## src/rtl/control_unit.sv

```systemverilog
// control_unit: hard-wired Moore sequencer for the processor datapath.
// Steps RESET -> T0..T2 (fetch) -> T3..T7 (execute) and decodes every
// datapath strobe from the current state and the instruction class.
module control_unit (
  input  logic        clk,
  input  logic        clr,
  input  logic [4:0]  opcode,
  input  logic        CON_out,
  input  logic        stop,
  output logic        Gra,
  output logic        Grb,
  output logic        Grc,
  output logic        R_enable,
  output logic        Rout,
  output logic        BAout,
  output logic        PCout,
  output logic        MDRout,
  output logic        ZLowout,
  output logic        ZHighout,
  output logic        HIout,
  output logic        LOout,
  output logic        InPortout,
  output logic        Cout,
  output logic        enablePC,
  output logic        enableIR,
  output logic        enableMAR,
  output logic        enableMDR,
  output logic        enableY,
  output logic        enableZ,
  output logic        enableHI,
  output logic        enableLO,
  output logic        enableOutPort,
  output logic        enableCON,
  output logic        IncPC,
  output logic        RAM_read,
  output logic        RAM_write,
  output logic [2:0]  MDR_read,
  output logic [15:0] R_enableIn,
  output logic        run
);

  typedef enum logic [3:0] {
    S_RESET = 4'd0,
    S_T0    = 4'd1,
    S_T1    = 4'd2,
    S_T2    = 4'd3,
    S_T3    = 4'd4,
    S_T4    = 4'd5,
    S_T5    = 4'd6,
    S_T6    = 4'd7,
    S_T7    = 4'd8,
    S_HALT  = 4'd9
  } state_t;

  typedef enum logic [3:0] {
    C_RTYPE, C_IMM, C_LDI, C_LD, C_ST, C_MULDIV, C_NEGNOT, C_BR,
    C_JR, C_JAL, C_IN, C_OUT, C_MFHI, C_MFLO, C_NOP, C_HALT
  } iclass_t;

  state_t  state_reg;
  iclass_t iclass;
  state_t  last_state;

  // Group opcodes into classes that share one execute micro-sequence.
  always_comb begin
    iclass = C_NOP;
    case (opcode)
      5'b00000: iclass = C_LD;
      5'b00001: iclass = C_LDI;
      5'b00010: iclass = C_ST;
      5'b00011, 5'b00100, 5'b00101, 5'b00110,
      5'b00111, 5'b01000, 5'b01001, 5'b01010: iclass = C_RTYPE;
      5'b01011, 5'b01100, 5'b01101:           iclass = C_IMM;
      5'b01110, 5'b01111:                     iclass = C_MULDIV;
      5'b10000, 5'b10001:                     iclass = C_NEGNOT;
      5'b10010: iclass = C_BR;
      5'b10011: iclass = C_JR;
      5'b10100: iclass = C_JAL;
      5'b10101: iclass = C_IN;
      5'b10110: iclass = C_OUT;
      5'b10111: iclass = C_MFHI;
      5'b11000: iclass = C_MFLO;
      5'b11010: iclass = C_HALT;
      default:  iclass = C_NOP;
    endcase
  end

  // Final execute state of each class; reaching it ends the instruction.
  always_comb begin
    last_state = S_T3;
    case (iclass)
      C_RTYPE, C_IMM, C_LDI: last_state = S_T5;
      C_LD, C_ST:            last_state = S_T7;
      C_MULDIV, C_BR:        last_state = S_T6;
      C_NEGNOT, C_JAL:       last_state = S_T4;
      default:               last_state = S_T3;
    endcase
  end

  // Sequencer: reset wins, stop is honoured only in T0, execute runs to the class end.
  always_ff @(posedge clk) begin
    if (!clr) begin
      state_reg <= S_RESET;
    end else begin
      case (state_reg)
        S_RESET: state_reg <= S_T0;
        S_T0:    state_reg <= stop ? S_HALT : S_T1;
        S_T1:    state_reg <= S_T2;
        S_T2:    state_reg <= S_T3;
        S_T3, S_T4, S_T5, S_T6, S_T7: begin
          if (state_reg == last_state)
            state_reg <= (iclass == C_HALT) ? S_HALT : S_T0;
          else
            state_reg <= state_t'(state_reg + 4'd1);
        end
        S_HALT:  state_reg <= S_HALT;
        default: state_reg <= S_RESET;
      endcase
    end
  end

  // Strobe decode from the current state; only br's T6 PC load looks at CON_out.
  always_comb begin
    Gra = 1'b0; Grb = 1'b0; Grc = 1'b0; R_enable = 1'b0; Rout = 1'b0; BAout = 1'b0;
    PCout = 1'b0; MDRout = 1'b0; ZLowout = 1'b0; ZHighout = 1'b0;
    HIout = 1'b0; LOout = 1'b0; InPortout = 1'b0; Cout = 1'b0;
    enablePC = 1'b0; enableIR = 1'b0; enableMAR = 1'b0; enableMDR = 1'b0;
    enableY = 1'b0; enableZ = 1'b0; enableHI = 1'b0; enableLO = 1'b0;
    enableOutPort = 1'b0; enableCON = 1'b0;
    IncPC = 1'b0; RAM_read = 1'b0; RAM_write = 1'b0;
    MDR_read = 3'd0; R_enableIn = 16'h0000;
    run = (state_reg != S_RESET) && (state_reg != S_HALT);
    case (state_reg)
      S_T0: if (!stop) begin PCout = 1'b1; enableMAR = 1'b1; IncPC = 1'b1; enableZ = 1'b1; end
      S_T1: begin ZLowout = 1'b1; enablePC = 1'b1; RAM_read = 1'b1; MDR_read = 3'd1; enableMDR = 1'b1; end
      S_T2: begin MDRout = 1'b1; enableIR = 1'b1; end
      S_T3: begin
        case (iclass)
          C_RTYPE, C_IMM:     begin Grb = 1'b1; Rout = 1'b1; enableY = 1'b1; end
          C_LDI, C_LD, C_ST:  begin Grb = 1'b1; BAout = 1'b1; Rout = 1'b1; enableY = 1'b1; end
          C_MULDIV:           begin Gra = 1'b1; Rout = 1'b1; enableY = 1'b1; end
          C_NEGNOT:           begin Grb = 1'b1; Rout = 1'b1; enableZ = 1'b1; end
          C_BR:               begin Gra = 1'b1; Rout = 1'b1; enableCON = 1'b1; end
          C_JR:               begin Gra = 1'b1; Rout = 1'b1; enablePC = 1'b1; end
          C_JAL:              begin PCout = 1'b1; R_enableIn = 16'h8000; end
          C_IN:               begin InPortout = 1'b1; Gra = 1'b1; R_enable = 1'b1; end
          C_OUT:              begin Gra = 1'b1; Rout = 1'b1; enableOutPort = 1'b1; end
          C_MFHI:             begin HIout = 1'b1; Gra = 1'b1; R_enable = 1'b1; end
          C_MFLO:             begin LOout = 1'b1; Gra = 1'b1; R_enable = 1'b1; end
          default: ;
        endcase
      end
      S_T4: begin
        case (iclass)
          C_RTYPE:                   begin Grc = 1'b1; Rout = 1'b1; enableZ = 1'b1; end
          C_IMM, C_LDI, C_LD, C_ST:  begin Cout = 1'b1; enableZ = 1'b1; end
          C_MULDIV:                  begin Grb = 1'b1; Rout = 1'b1; enableZ = 1'b1; end
          C_NEGNOT:                  begin ZLowout = 1'b1; Gra = 1'b1; R_enable = 1'b1; end
          C_BR:                      begin PCout = 1'b1; enableY = 1'b1; end
          C_JAL:                     begin Gra = 1'b1; Rout = 1'b1; enablePC = 1'b1; end
          default: ;
        endcase
      end
      S_T5: begin
        case (iclass)
          C_RTYPE, C_IMM, C_LDI: begin ZLowout = 1'b1; Gra = 1'b1; R_enable = 1'b1; end
          C_LD, C_ST:            begin ZLowout = 1'b1; enableMAR = 1'b1; end
          C_MULDIV:              begin ZLowout = 1'b1; enableLO = 1'b1; end
          C_BR:                  begin Cout = 1'b1; enableZ = 1'b1; end
          default: ;
        endcase
      end
      S_T6: begin
        case (iclass)
          C_LD:     begin RAM_read = 1'b1; MDR_read = 3'd1; enableMDR = 1'b1; end
          C_ST:     begin Gra = 1'b1; Rout = 1'b1; MDR_read = 3'd0; enableMDR = 1'b1; end
          C_MULDIV: begin ZHighout = 1'b1; enableHI = 1'b1; end
          C_BR:     begin ZLowout = 1'b1; enablePC = CON_out; end
          default: ;
        endcase
      end
      S_T7: begin
        case (iclass)
          C_LD:    begin MDRout = 1'b1; Gra = 1'b1; R_enable = 1'b1; end
          C_ST:    RAM_write = 1'b1;
          default: ;
        endcase
      end
      default: ;
    endcase
  end

endmodule

```

## config.mk

```make
export PLATFORM = asap7
export DESIGN_NAME = control_unit
export DESIGN_NICKNAME = d
export VERILOG_FILES = /design/src/rtl/control_unit.sv
export SDC_FILE = /design/constraint.sdc
export NUM_CORES = 1
export LEC_CHECK = 0
export ABC_AREA = 1
export BUFFER_PORTS_ARGS = -buffer_cell BUFx3_ASAP7_75t_R
export CORE_ASPECT_RATIO = 1.5
export CORE_UTILIZATION = 55
export CORNER = TC
export CTS_CLUSTER_SIZE = 8
export DETAILED_ROUTE_END_ITERATION = 16
export PLACE_DENSITY = 0.94
export SLEW_MARGIN = 20
export SYNTH_ARGS = -nofsm -noshare
export SYNTH_HDL_FRONTEND = slang
export SYNTH_SLANG_ARGS = --single-unit
```

## constraint.sdc

```tcl
# times in ps, capacitances in fF
create_clock -name clk -period 460 [get_ports clk]
set_input_delay 23 -clock clk [delete_from_list [all_inputs] [get_ports clk]]
set_output_delay 23 -clock clk [all_outputs]
set_load 1 [all_outputs]
```

==> results of run 1 <==
[cells by family after synthesis]
family / count (synthesis)
and+or+nand+nor: 79
buffers and inverters: 58
AOI/OAI and AO/OA: 57
xor gates and xnor gates: 6
DFF: 4
other: 1
[per-stage QoR]
step	hold WS, ps	cells	power (uW)	utilization [%]
6_report	15.8	287	85.8	67.8
2_1_floorplan	34.7	221	66.5	-
3_5_place_dp	54.2	284	74.5	67.1
3_3_place_gp	53.8	284	73.8	67.1
4_1_cts	16.0	287	85.4	67.8
5_1_grt	16.5	287	88.9	67.8
[power groups by stage]
stage               Sequential [uW]  Combinational, uW  Clock (uW)
CTS                            15.9               58.5        11.0
floorplan                      14.4               52.1           0
global placement               16.0               57.7           0
finish                         15.9               58.5        11.3
global route                   16.0               61.3        11.6
detailed placement             16.1               58.4           0
[worst min-delay path by stage]
stage | start | endpoint | slack (ps) | cells after the start
6_report | stop | state_reg[3]$_SDFF_PN0_ | 16 | 3
5_1_grt | stop | state_reg[3]$_SDFF_PN0_ | 16 | 3
4_1_cts | stop | state_reg[3]$_SDFF_PN0_ | 16 | 3
3_5_place_dp | stop | state_reg[3]$_SDFF_PN0_ | 54 | 3
3_3_place_gp | stop | state_reg[3]$_SDFF_PN0_ | 54 | 3
2_1_floorplan | stop | state_reg[3]$_SDFF_PN0_ | 35 | 2
[layout make-up]
class                           count  area, um2
Multi-Input combinational cell    142       14.5
Fill cell                         196       10.9
Timing Repair Buffer               38       3.32
Tap cell                           52       1.52
Inverter                           31       1.40
Sequential cell                     4       1.17
Tie cell                           17      0.744
Clock buffer                        3      0.219
[metal layers]
layer,vias up,share of wire (%)
M1,708,-
M2,875,35
M3,99,53
M4,21,8.5
M5,0,2.9
M6,0,0
M7,-,0
[synth_stat cells, types with 2 or more instances]
library cell	n	share of area, %
OAI21x1	14	8.4
NOR3x1	3	2.5
OR3x1	6	2.7
OA21x2	7	3.7
OR5x1	3	1.8
NOR2x1	18	8.1
AOI21x1	15	9.0
BUFx2	21	7.9
INVx2	3	0.90
NAND2x1	16	7.2
AO32x1	2	1.2
INVx1	28	6.3
AND2x2	12	5.4
AO21x1	17	7.6
AND3x1	15	6.7
BUFx6f	5	3.7
DFFHQNx1	4	6.0
XOR2x2	5	4.1
AND4x1	3	1.6
[worst register-to-register path: cells and delay by family, from the launching register on]
kind | cells | stage delay, ps
and+or+nand+nor | 2 | 46
AOI/OAI and AO/OA | 4 | 77
DFF | 1 | 64
buffers and inverters | 2 | 46
==> results.sh, run 1 <==
export IMPL_status="complete, no violations"
export IMPL_top_usage_layer="M3"
export IMPL_grt_pass1_vias=1653
export IMPL_pwr_share_clk_pct=13.2
export IMPL_cts_sinks=4
export IMPL_die_h_um=9.29
export IMPL_place_ws_ps=133
export IMPL_layout_commonest_cell="BUFx3"
export IMPL_worstPathCellList="INVx1, AND3x1, AND2x2, AO21x1, AO21x1, OR3x1, BUFx3"
export IMPL_ioPinCount=56
export IMPL_finalCritPeriodShare_pct=75.3
export IMPL_ant_nets=0
export IMPL_drive_gt1_share_pct=29.8
export IMPL_cts_tree="done"
export IMPL_cp_buffers_inverters=2
export IMPL_start_kind="flop"
export IMPL_yosysSeqAreaShare_pct=5.99
export IMPL_p_per_area_mw_per_mm2=3750
export IMPL_synth_cells=205
export IMPL_drv_cap=0
export IMPL_yosysWarnings=1
export IMPL_ctsResizeCount=0
export IMPL_p_sw_share_pct=48.0
export IMPL_cp_slowest_cell="DFFHQNx1"
export IMPL_nNetsFinal=246
export IMPL_m2_usage_pct=15.8
export IMPL_slew_violations=0
export IMPL_synthesis_area_um2=19.5
export IMPL_crit_end="Gra"
export IMPL_max_clock_path_buffers=2
export IMPL_grt_pass1_wl_um=692
export IMPL_pwr_share_comb_pct=68.2
export IMPL_m3_usage_pct=17.9
export IMPL_io_buffers=38
export IMPL_rsz0062_at_grt="no"
export IMPL_gp_congestion=0.506
export IMPL_hold_class="in2reg"
export IMPL_r2r_end="state_reg[1]$_SDFF_PN0_"
export IMPL_synthAdderAreaFrac_pct=0
export IMPL_die_w_um=6.86
export IMPL_cp_max_fo=8
export IMPL_power_leakage_uw=0.0220
export IMPL_syn_avg_cell_area_um2=0.0950
export IMPL_fin_worst_skew_ps=1.76
export IMPL_r2r_cells=8
export IMPL_synth_comb_area_leader="simple AND/OR/NAND/NOR gates"
export IMPL_p_sw_uw=41.2
export IMPL_reg2reg_setup_slack_ps=220
export IMPL_cp_required_ps=437
export IMPL_setup_worst_path_end_class="primary output"
export IMPL_tightest_slew_ps=100
export IMPL_synthSimpleGateAreaFrac_pct=37.8
export IMPL_antennaDiodeCount=0
export IMPL_synth_async_reset_ratio_pct=0
export IMPL_placed_cell_area_um2=22.6
export IMPL_cts_hold_buf=0
export IMPL_syn2layout_area_growth_pct=17.4
export IMPL_place_hpwl_um=359
export IMPL_ys_ff_latch=4
export IMPL_max_stage_delay_ps=79
export IMPL_wl_per_cell_um=1.43
export IMPL_die_area_um2=63.7
export IMPL_clk_latency_ps=36
export IMPL_route_m3_wl_um=219
export IMPL_setup_slack_ps=113
export IMPL_setup_tns_ps=0
export IMPL_design_area_um2=22.9
export IMPL_crit_type="reg2out"
export IMPL_overflow=0
export IMPL_synth_compound_area_share_pct=31.7
export IMPL_worstSetupStartpoint="state_reg[0]$_SDFF_PN0_"
export IMPL_p_seq_share_pct=18.6
export IMPL_irDropWorstVdd_v=0.00207
export IMPL_hold_viol_final=0
export IMPL_crit_family="simple AND/OR/NAND/NOR gates"
export IMPL_relSlewSlack_pct=68.6
export IMPL_h_tree_depth=1
export IMPL_internal_power_uw=44.6
export IMPL_initial_core_util_pct=57.7
export IMPL_viasPerCell=5.93
export IMPL_numCtsBuffers=3
export IMPL_drc=0
export IMPL_dr_wl_m4_um=35
export IMPL_wl_m2_um=142
export IMPL_wl_um=410
export IMPL_layout_common_cells="BUFx3, INVx1, NOR2x1"
export IMPL_cts_root_buf="BUFx2"
export IMPL_post_cts_setup_buffers=0
export IMPL_num_rows=26
export IMPL_synthFlopType="DFFHQNx1"
export IMPL_yosys_area_share_xor_xnor_pct=4.94
export IMPL_setup_viol=0
export IMPL_clkTransAtPathRegs_ps=12
export IMPL_crit_cells=7
export IMPL_synth_cell_type_count=27
export IMPL_drt_iter0_drc=30
export IMPL_arrival_ps=324
export IMPL_rr_startpoint="state_reg[3]$_SDFF_PN0_"
export IMPL_largest_reg_flops=4
export IMPL_fmax_mhz=2890
export IMPL_min_period_ps=347
export IMPL_core_um2=33.7
export IMPL_grt_max_degree=14
export IMPL_grt_use_m4_pct=1.71
export IMPL_cp_common_cell="AO21x1"
export IMPL_grt_use_total_pct=7.85
export IMPL_vias=1703
export IMPL_drt_pass1_iterations=4
Power figures use the tool's default switching activity.
==> run 2, diff against run 1 <==
--- a/config.mk
+++ b/config.mk
@@ -8,11 +8,11 @@
 export ABC_AREA = 1
 export BUFFER_PORTS_ARGS = -buffer_cell BUFx3_ASAP7_75t_R
 export CORE_ASPECT_RATIO = 1.5
-export CORE_UTILIZATION = 55
+export CORE_UTILIZATION = 52
 export CORNER = TC
 export CTS_CLUSTER_SIZE = 8
 export DETAILED_ROUTE_END_ITERATION = 16
-export PLACE_DENSITY = 0.94
+export PLACE_DENSITY = 0.9
 export SLEW_MARGIN = 20
 export SYNTH_ARGS = -nofsm -noshare
 export SYNTH_HDL_FRONTEND = slang
==> constraint.sdc (replaced) <==
# times in ps, capacitances in fF
create_clock -name clk -period 330 [get_ports clk]
set_input_delay 16.5 -clock clk [delete_from_list [all_inputs] [get_ports clk]]
set_output_delay 16.5 -clock clk [all_outputs]
set_load 1 [all_outputs]
==> results.sh, run 2 (synthesis gave the netlist of run 1 again) <==
export IMPL_wl_um=406
export IMPL_cts_tree="done"
export IMPL_grt_pass1_vias=1625
export IMPL_ant_nets=0
export IMPL_setup_worst_path_end_class="primary output"
export IMPL_status="complete, no violations"
export IMPL_grt_max_degree=14
export IMPL_die_w_um=7.00
export IMPL_r2r_end="state_reg[1]$_SDFF_PN0_"
export IMPL_core_um2=36.2
export IMPL_viasPerCell=5.77
export IMPL_wl_per_cell_um=1.39
export IMPL_antennaDiodeCount=0
export IMPL_reg2reg_setup_slack_ps=89
export IMPL_drt_iter0_drc=51
export IMPL_slew_violations=0
export IMPL_syn2layout_area_growth_pct=19.5
export IMPL_cts_root_buf="BUFx2"
export IMPL_drt_pass1_iterations=3
export IMPL_die_area_um2=66.4
export IMPL_worstSetupStartpoint="state_reg[3]$_SDFF_PN0_"
export IMPL_instances_no_fill=293
export IMPL_arrival_ps=303
export IMPL_drive_gt1_share_pct=31.4
export IMPL_hold_viol_final=0
export IMPL_grt_pass1_wl_um=664
export IMPL_ioPinCount=56
export IMPL_tightest_slew_ps=101
export IMPL_rr_startpoint="state_reg[3]$_SDFF_PN0_"
export IMPL_final_util_pct=64.3
export IMPL_min_period_ps=319
export IMPL_multiInputGateArea_um2=14.5
export IMPL_grt_use_total_pct=7.34
export IMPL_initial_core_util_pct=53.8
export IMPL_design_area_um2=23.3
export IMPL_relSlewSlack_pct=68.4
export IMPL_start_kind="flop"
export IMPL_setup_viol=0
export IMPL_cp_max_fo=7
export IMPL_max_stage_delay_ps=61
export IMPL_power_leakage_uw=0.0226
export IMPL_num_rows=27
export IMPL_crit_family="simple AND/OR/NAND/NOR gates"
export IMPL_post_cts_setup_buffers=0
export IMPL_vias=1692
export IMPL_drc=0
export IMPL_p_per_area_mw_per_mm2=5220
export IMPL_whs_ps=10.5
export IMPL_nNetsFinal=250
export IMPL_rsz0062_at_grt="no"
export IMPL_crit_type="reg2out"
export IMPL_finalCritPeriodShare_pct=96.8
export IMPL_irDropWorstVdd_v=0.00282
export IMPL_h_tree_depth=1
export IMPL_max_clock_path_buffers=2
export IMPL_worstPathCellList="INVx1, NOR2x1, AND3x1, AND2x2, AO21x1, AO21x1, OR3x1, BUFx3"
export IMPL_dp_cells=290
export IMPL_gp_congestion=0.523
export IMPL_cts_sinks=4
export IMPL_cp_required_ps=314
export IMPL_layout_commonest_cell="BUFx3"
export IMPL_cp_buffers_inverters=2
export IMPL_fillers=224
export IMPL_overflow=0
export IMPL_place_hpwl_um=360
export IMPL_largest_reg_flops=4
export IMPL_crit_end="Gra"
export IMPL_drv_cap=0
export IMPL_hold_class="in2reg"
export IMPL_placed_cell_area_um2=23.1
export IMPL_layout_common_cells="BUFx3, INVx1, NOR2x1"
export IMPL_r2r_cells=9
export IMPL_setup_tns_ps=0
export IMPL_fin_worst_skew_ps=1.90
export IMPL_crit_cells=8
export IMPL_clkTransAtPathRegs_ps=9
export IMPL_cp_slowest_cell="DFFHQNx1"
export IMPL_cp_common_cell="AO21x1"
export IMPL_ff_latch_area_um2=1.18
export IMPL_io_buffers=38
export IMPL_numCtsBuffers=3
export IMPL_die_h_um=9.50
export IMPL_clk_latency_ps=35
export IMPL_fmax_mhz=3130
## run 2: timing repair
item | in CTS | in global routing
hold buffers | 0 | 0
setup endpoints to repair | 0 | 2
resized for setup | 0 | 1
## run 2: layer usage
metal / GRT usage [%] / vias to the layer above / wire length, um
M1: - / 716 / -
M2: 14.1 / 842 / 131
M3: 16.8 / 111 / 215
M4: 1.92 / 23 / 42
M5: 2.15 / 0 / 16
M6: 0 / 0 / 0
M7: 0 / - / 0
## run 2: power by group
group	internal, uW	switching (uW)	leakage [uW]	total, uW
Sequential	18.3	3.30	0.000946	21.6
Combinational	37.3	47.6	0.0214	84.9
Clock	9.13	5.87	0.000205	15.0
## run 2: worst min-delay path by stage
stage	from	end	slack, ps	cells past startpoint
after floorplan	stop	state_reg[3]$_SDFF_PN0_	28	2
after global placement	stop	state_reg[3]$_SDFF_PN0_	47	3
after detailed placement	stop	state_reg[3]$_SDFF_PN0_	47	3
after CTS	stop	state_reg[3]$_SDFF_PN0_	10	3
after global routing	stop	state_reg[3]$_SDFF_PN0_	11	3
final	stop	state_reg[3]$_SDFF_PN0_	11	3
## run 2: layout make-up
| type | instances | share of cell area [%] |
|---|---|---|
| inverters | 31 | 6.01 |
| tie cells | 17 | 3.19 |
| well taps | 54 | 6.76 |
| repair buffers | 42 | 15.8 |
| flip-flops and latches | 4 | 5.07 |
| clock buffers | 3 | 0.939 |
| multi-input cells | 142 | 62.2 |
## run 2: stage by stage
stage / total power (uW) / setup WS [ps]
2_1_floorplan: 92.7 / 67.7
3_3_place_gp: 106 / 22.8
3_5_place_dp: 107 / 16.4
4_1_cts: 122 / 10.4
5_1_grt: 127 / 1.23
6_report: 122 / 10.7
## run 2: worst reg2reg max path, delay by kind of cell (launching register included)
kind                   cells  stage delay, ps
AO/OA/AOI/OAI              4              67
buffers and inverters      3              69
flip-flops                 1              61
AND/OR/NAND/NOR            2              31
==> run 3, diff against run 2 <==
--- a/config.mk
+++ b/config.mk
@@ -6,7 +6,8 @@
 export NUM_CORES = 1
 export LEC_CHECK = 0
 export ABC_AREA = 1
-export BUFFER_PORTS_ARGS = -buffer_cell BUFx3_ASAP7_75t_R
+export BUFFER_PORTS_ARGS = -buffer_cell BUFx2_ASAP7_75t_R
+export CAP_MARGIN = 0
 export CORE_ASPECT_RATIO = 1.5
 export CORE_UTILIZATION = 52
 export CORNER = TC
==> results.sh, run 3 (synthesis gave the netlist of run 1 again) <==
export IMPL_drt_pass1_iterations=2
export IMPL_cp_buffers_inverters=2
export IMPL_status="complete, no violations"
export IMPL_drt_iter0_drc=26
export IMPL_slew_violations=0
export IMPL_wl_um=401
export IMPL_place_hpwl_um=357
export IMPL_cp_common_cell="AND2x2"
export IMPL_hold_class="in2reg"
export IMPL_ioPinCount=56
export IMPL_drive_gt1_share_pct=31.7
export IMPL_fin_worst_skew_ps=1.71
export IMPL_rsz0062_at_grt="no"
export IMPL_tightest_slew_ps=72.5
export IMPL_clkTransAtPathRegs_ps=9
export IMPL_die_area_um2=66.4
export IMPL_setup_viol=0
export IMPL_setup_tns_ps=0
export IMPL_cts_sinks=4
export IMPL_core_um2=36.2
export IMPL_clk_latency_ps=35
export IMPL_post_cts_setup_buffers=0
export IMPL_max_stage_delay_ps=79
export IMPL_power_leakage_uw=0.0205
export IMPL_drc=0
export IMPL_viasPerCell=5.86
export IMPL_finalCritPeriodShare_pct=96.8
export IMPL_irDropWorstVdd_v=0.00293
export IMPL_overflow=0
export IMPL_die_h_um=9.50
export IMPL_layout_commonest_cell="BUFx2"
export IMPL_worstPathCellList="AND2x2, AND2x2, INVx1, AO21x1, OR3x1, NOR2x1, BUFx2"
export IMPL_gp_congestion=0.507
export IMPL_cp_slowest_cell="DFFHQNx1"
export IMPL_arrival_ps=303
export IMPL_ctsResizeCount=0
export IMPL_max_clock_path_buffers=2
export IMPL_layout_common_cells="BUFx2, INVx1, NOR2x1"
export IMPL_crit_family="simple AND/OR/NAND/NOR gates"
export IMPL_syn2layout_area_growth_pct=17.4
export IMPL_cts_tree="done"
export IMPL_rr_startpoint="state_reg[3]$_SDFF_PN0_"
export IMPL_relSlewSlack_pct=77.3
export IMPL_placed_cell_area_um2=22.6
export IMPL_h_tree_depth=1
export IMPL_cts_hold_buf=0
export IMPL_cp_max_fo=12
export IMPL_fmax_mhz=3130
export IMPL_largest_reg_flops=4
export IMPL_reg2reg_setup_slack_ps=88
export IMPL_setup_slack_ps=10.6
export IMPL_min_period_ps=319
export IMPL_initial_core_util_pct=53.8
export IMPL_instances_no_fill=294
export IMPL_grt_max_degree=14
export IMPL_antennaDiodeCount=0
export IMPL_setup_worst_path_end_class="primary output"
export IMPL_crit_type="reg2out"
export IMPL_wl_per_cell_um=1.36
export IMPL_cp_required_ps=314
export IMPL_pwr_share_clk_pct=12.7
export IMPL_grt_use_total_pct=7.31
export IMPL_die_w_um=7.00
export IMPL_nNetsFinal=251
export IMPL_ant_nets=0
export IMPL_p_sw_share_pct=48.0
export IMPL_p_per_area_mw_per_mm2=5170
export IMPL_worstSetupStartpoint="state_reg[0]$_SDFF_PN0_"
export IMPL_p_sw_uw=56.7
export IMPL_hold_start="stop"
export IMPL_num_rows=27
export IMPL_p_seq_share_pct=18.7
export IMPL_numCtsBuffers=3
export IMPL_drv_cap=0
export IMPL_grt_pass1_wl_um=668
export IMPL_io_buffers=38
export IMPL_dp_cells=291
export IMPL_vias=1722
export IMPL_internal_power_uw=61.5
export IMPL_start_kind="flop"
export IMPL_grt_pass1_vias=1665
export IMPL_pwr_share_comb_pct=68.6
export IMPL_design_area_um2=22.9
export IMPL_hold_viol_final=0
export IMPL_cts_root_buf="BUFx2"
export IMPL_place_ws_ps=9.27
[run 3: changes by cell type in the layout (fill, tap and decap cells not counted), sizes merged]
cell / change
BUF: +1
[run 3: final timing paths]
path / endpoint / cells past startpoint
min reg2reg: state_reg[2]$_SDFF_PN0_ / 2
max reg2reg: state_reg[1]$_SDFF_PN0_ / 9
max: HIout / 7
min: state_reg[3]$_SDFF_PN0_ / 3
[run 3: power groups by stage]
stage / clock network (uW) / logic (uW) / registers (uW)
floorplan: 0 / 72.6 / 20.1
global placement: 0 / 79.9 / 22.3
detailed placement: 0 / 80.7 / 22.4
CTS: 14.9 / 80.8 / 22.0
global route: 15.9 / 85.4 / 22.3
finish: 15.0 / 81.1 / 22.1
[run 3: layer usage]
layer,vias to the layer above,routed length (um),track usage (%),part of all wire [%]
M7,-,0,0,0
M6,0,0,0,0
M5,0,15,2.03,3.7
M4,23,38,1.86,9.5
M3,102,213,16.7,53
M2,879,134,14.3,33
M1,718,-,-,-
[run 3: layout make-up]
class / count / area (um2)
clock buffers: 3 / 0.219
fillers: 218 / 13.4
inverters: 31 / 1.40
multi-input cells: 142 / 14.6
flip-flops and latches: 4 / 1.17
well taps: 54 / 1.57
tie cells: 17 / 0.744
repair buffers: 43 / 3.21
[run 3: stage by stage]
step	total power (uW)	utilization (%)	hold WS [ps]
5_1_grt	123	63.1	14.0
6_report	118	63.1	13.1
2_1_floorplan	92.7	-	28.2
4_1_cts	118	63.0	13.7
3_3_place_gp	102	62.4	49.8
3_5_place_dp	103	62.4	50.2
[run 3: worst reg2reg max path: cells and delay by family, from the launching register on]
family | cells | stage delay [ps]
AOI/OAI and AO/OA | 4 | 67
buffers and inverters | 3 | 69
and+or+nand+nor | 2 | 31
DFF | 1 | 62
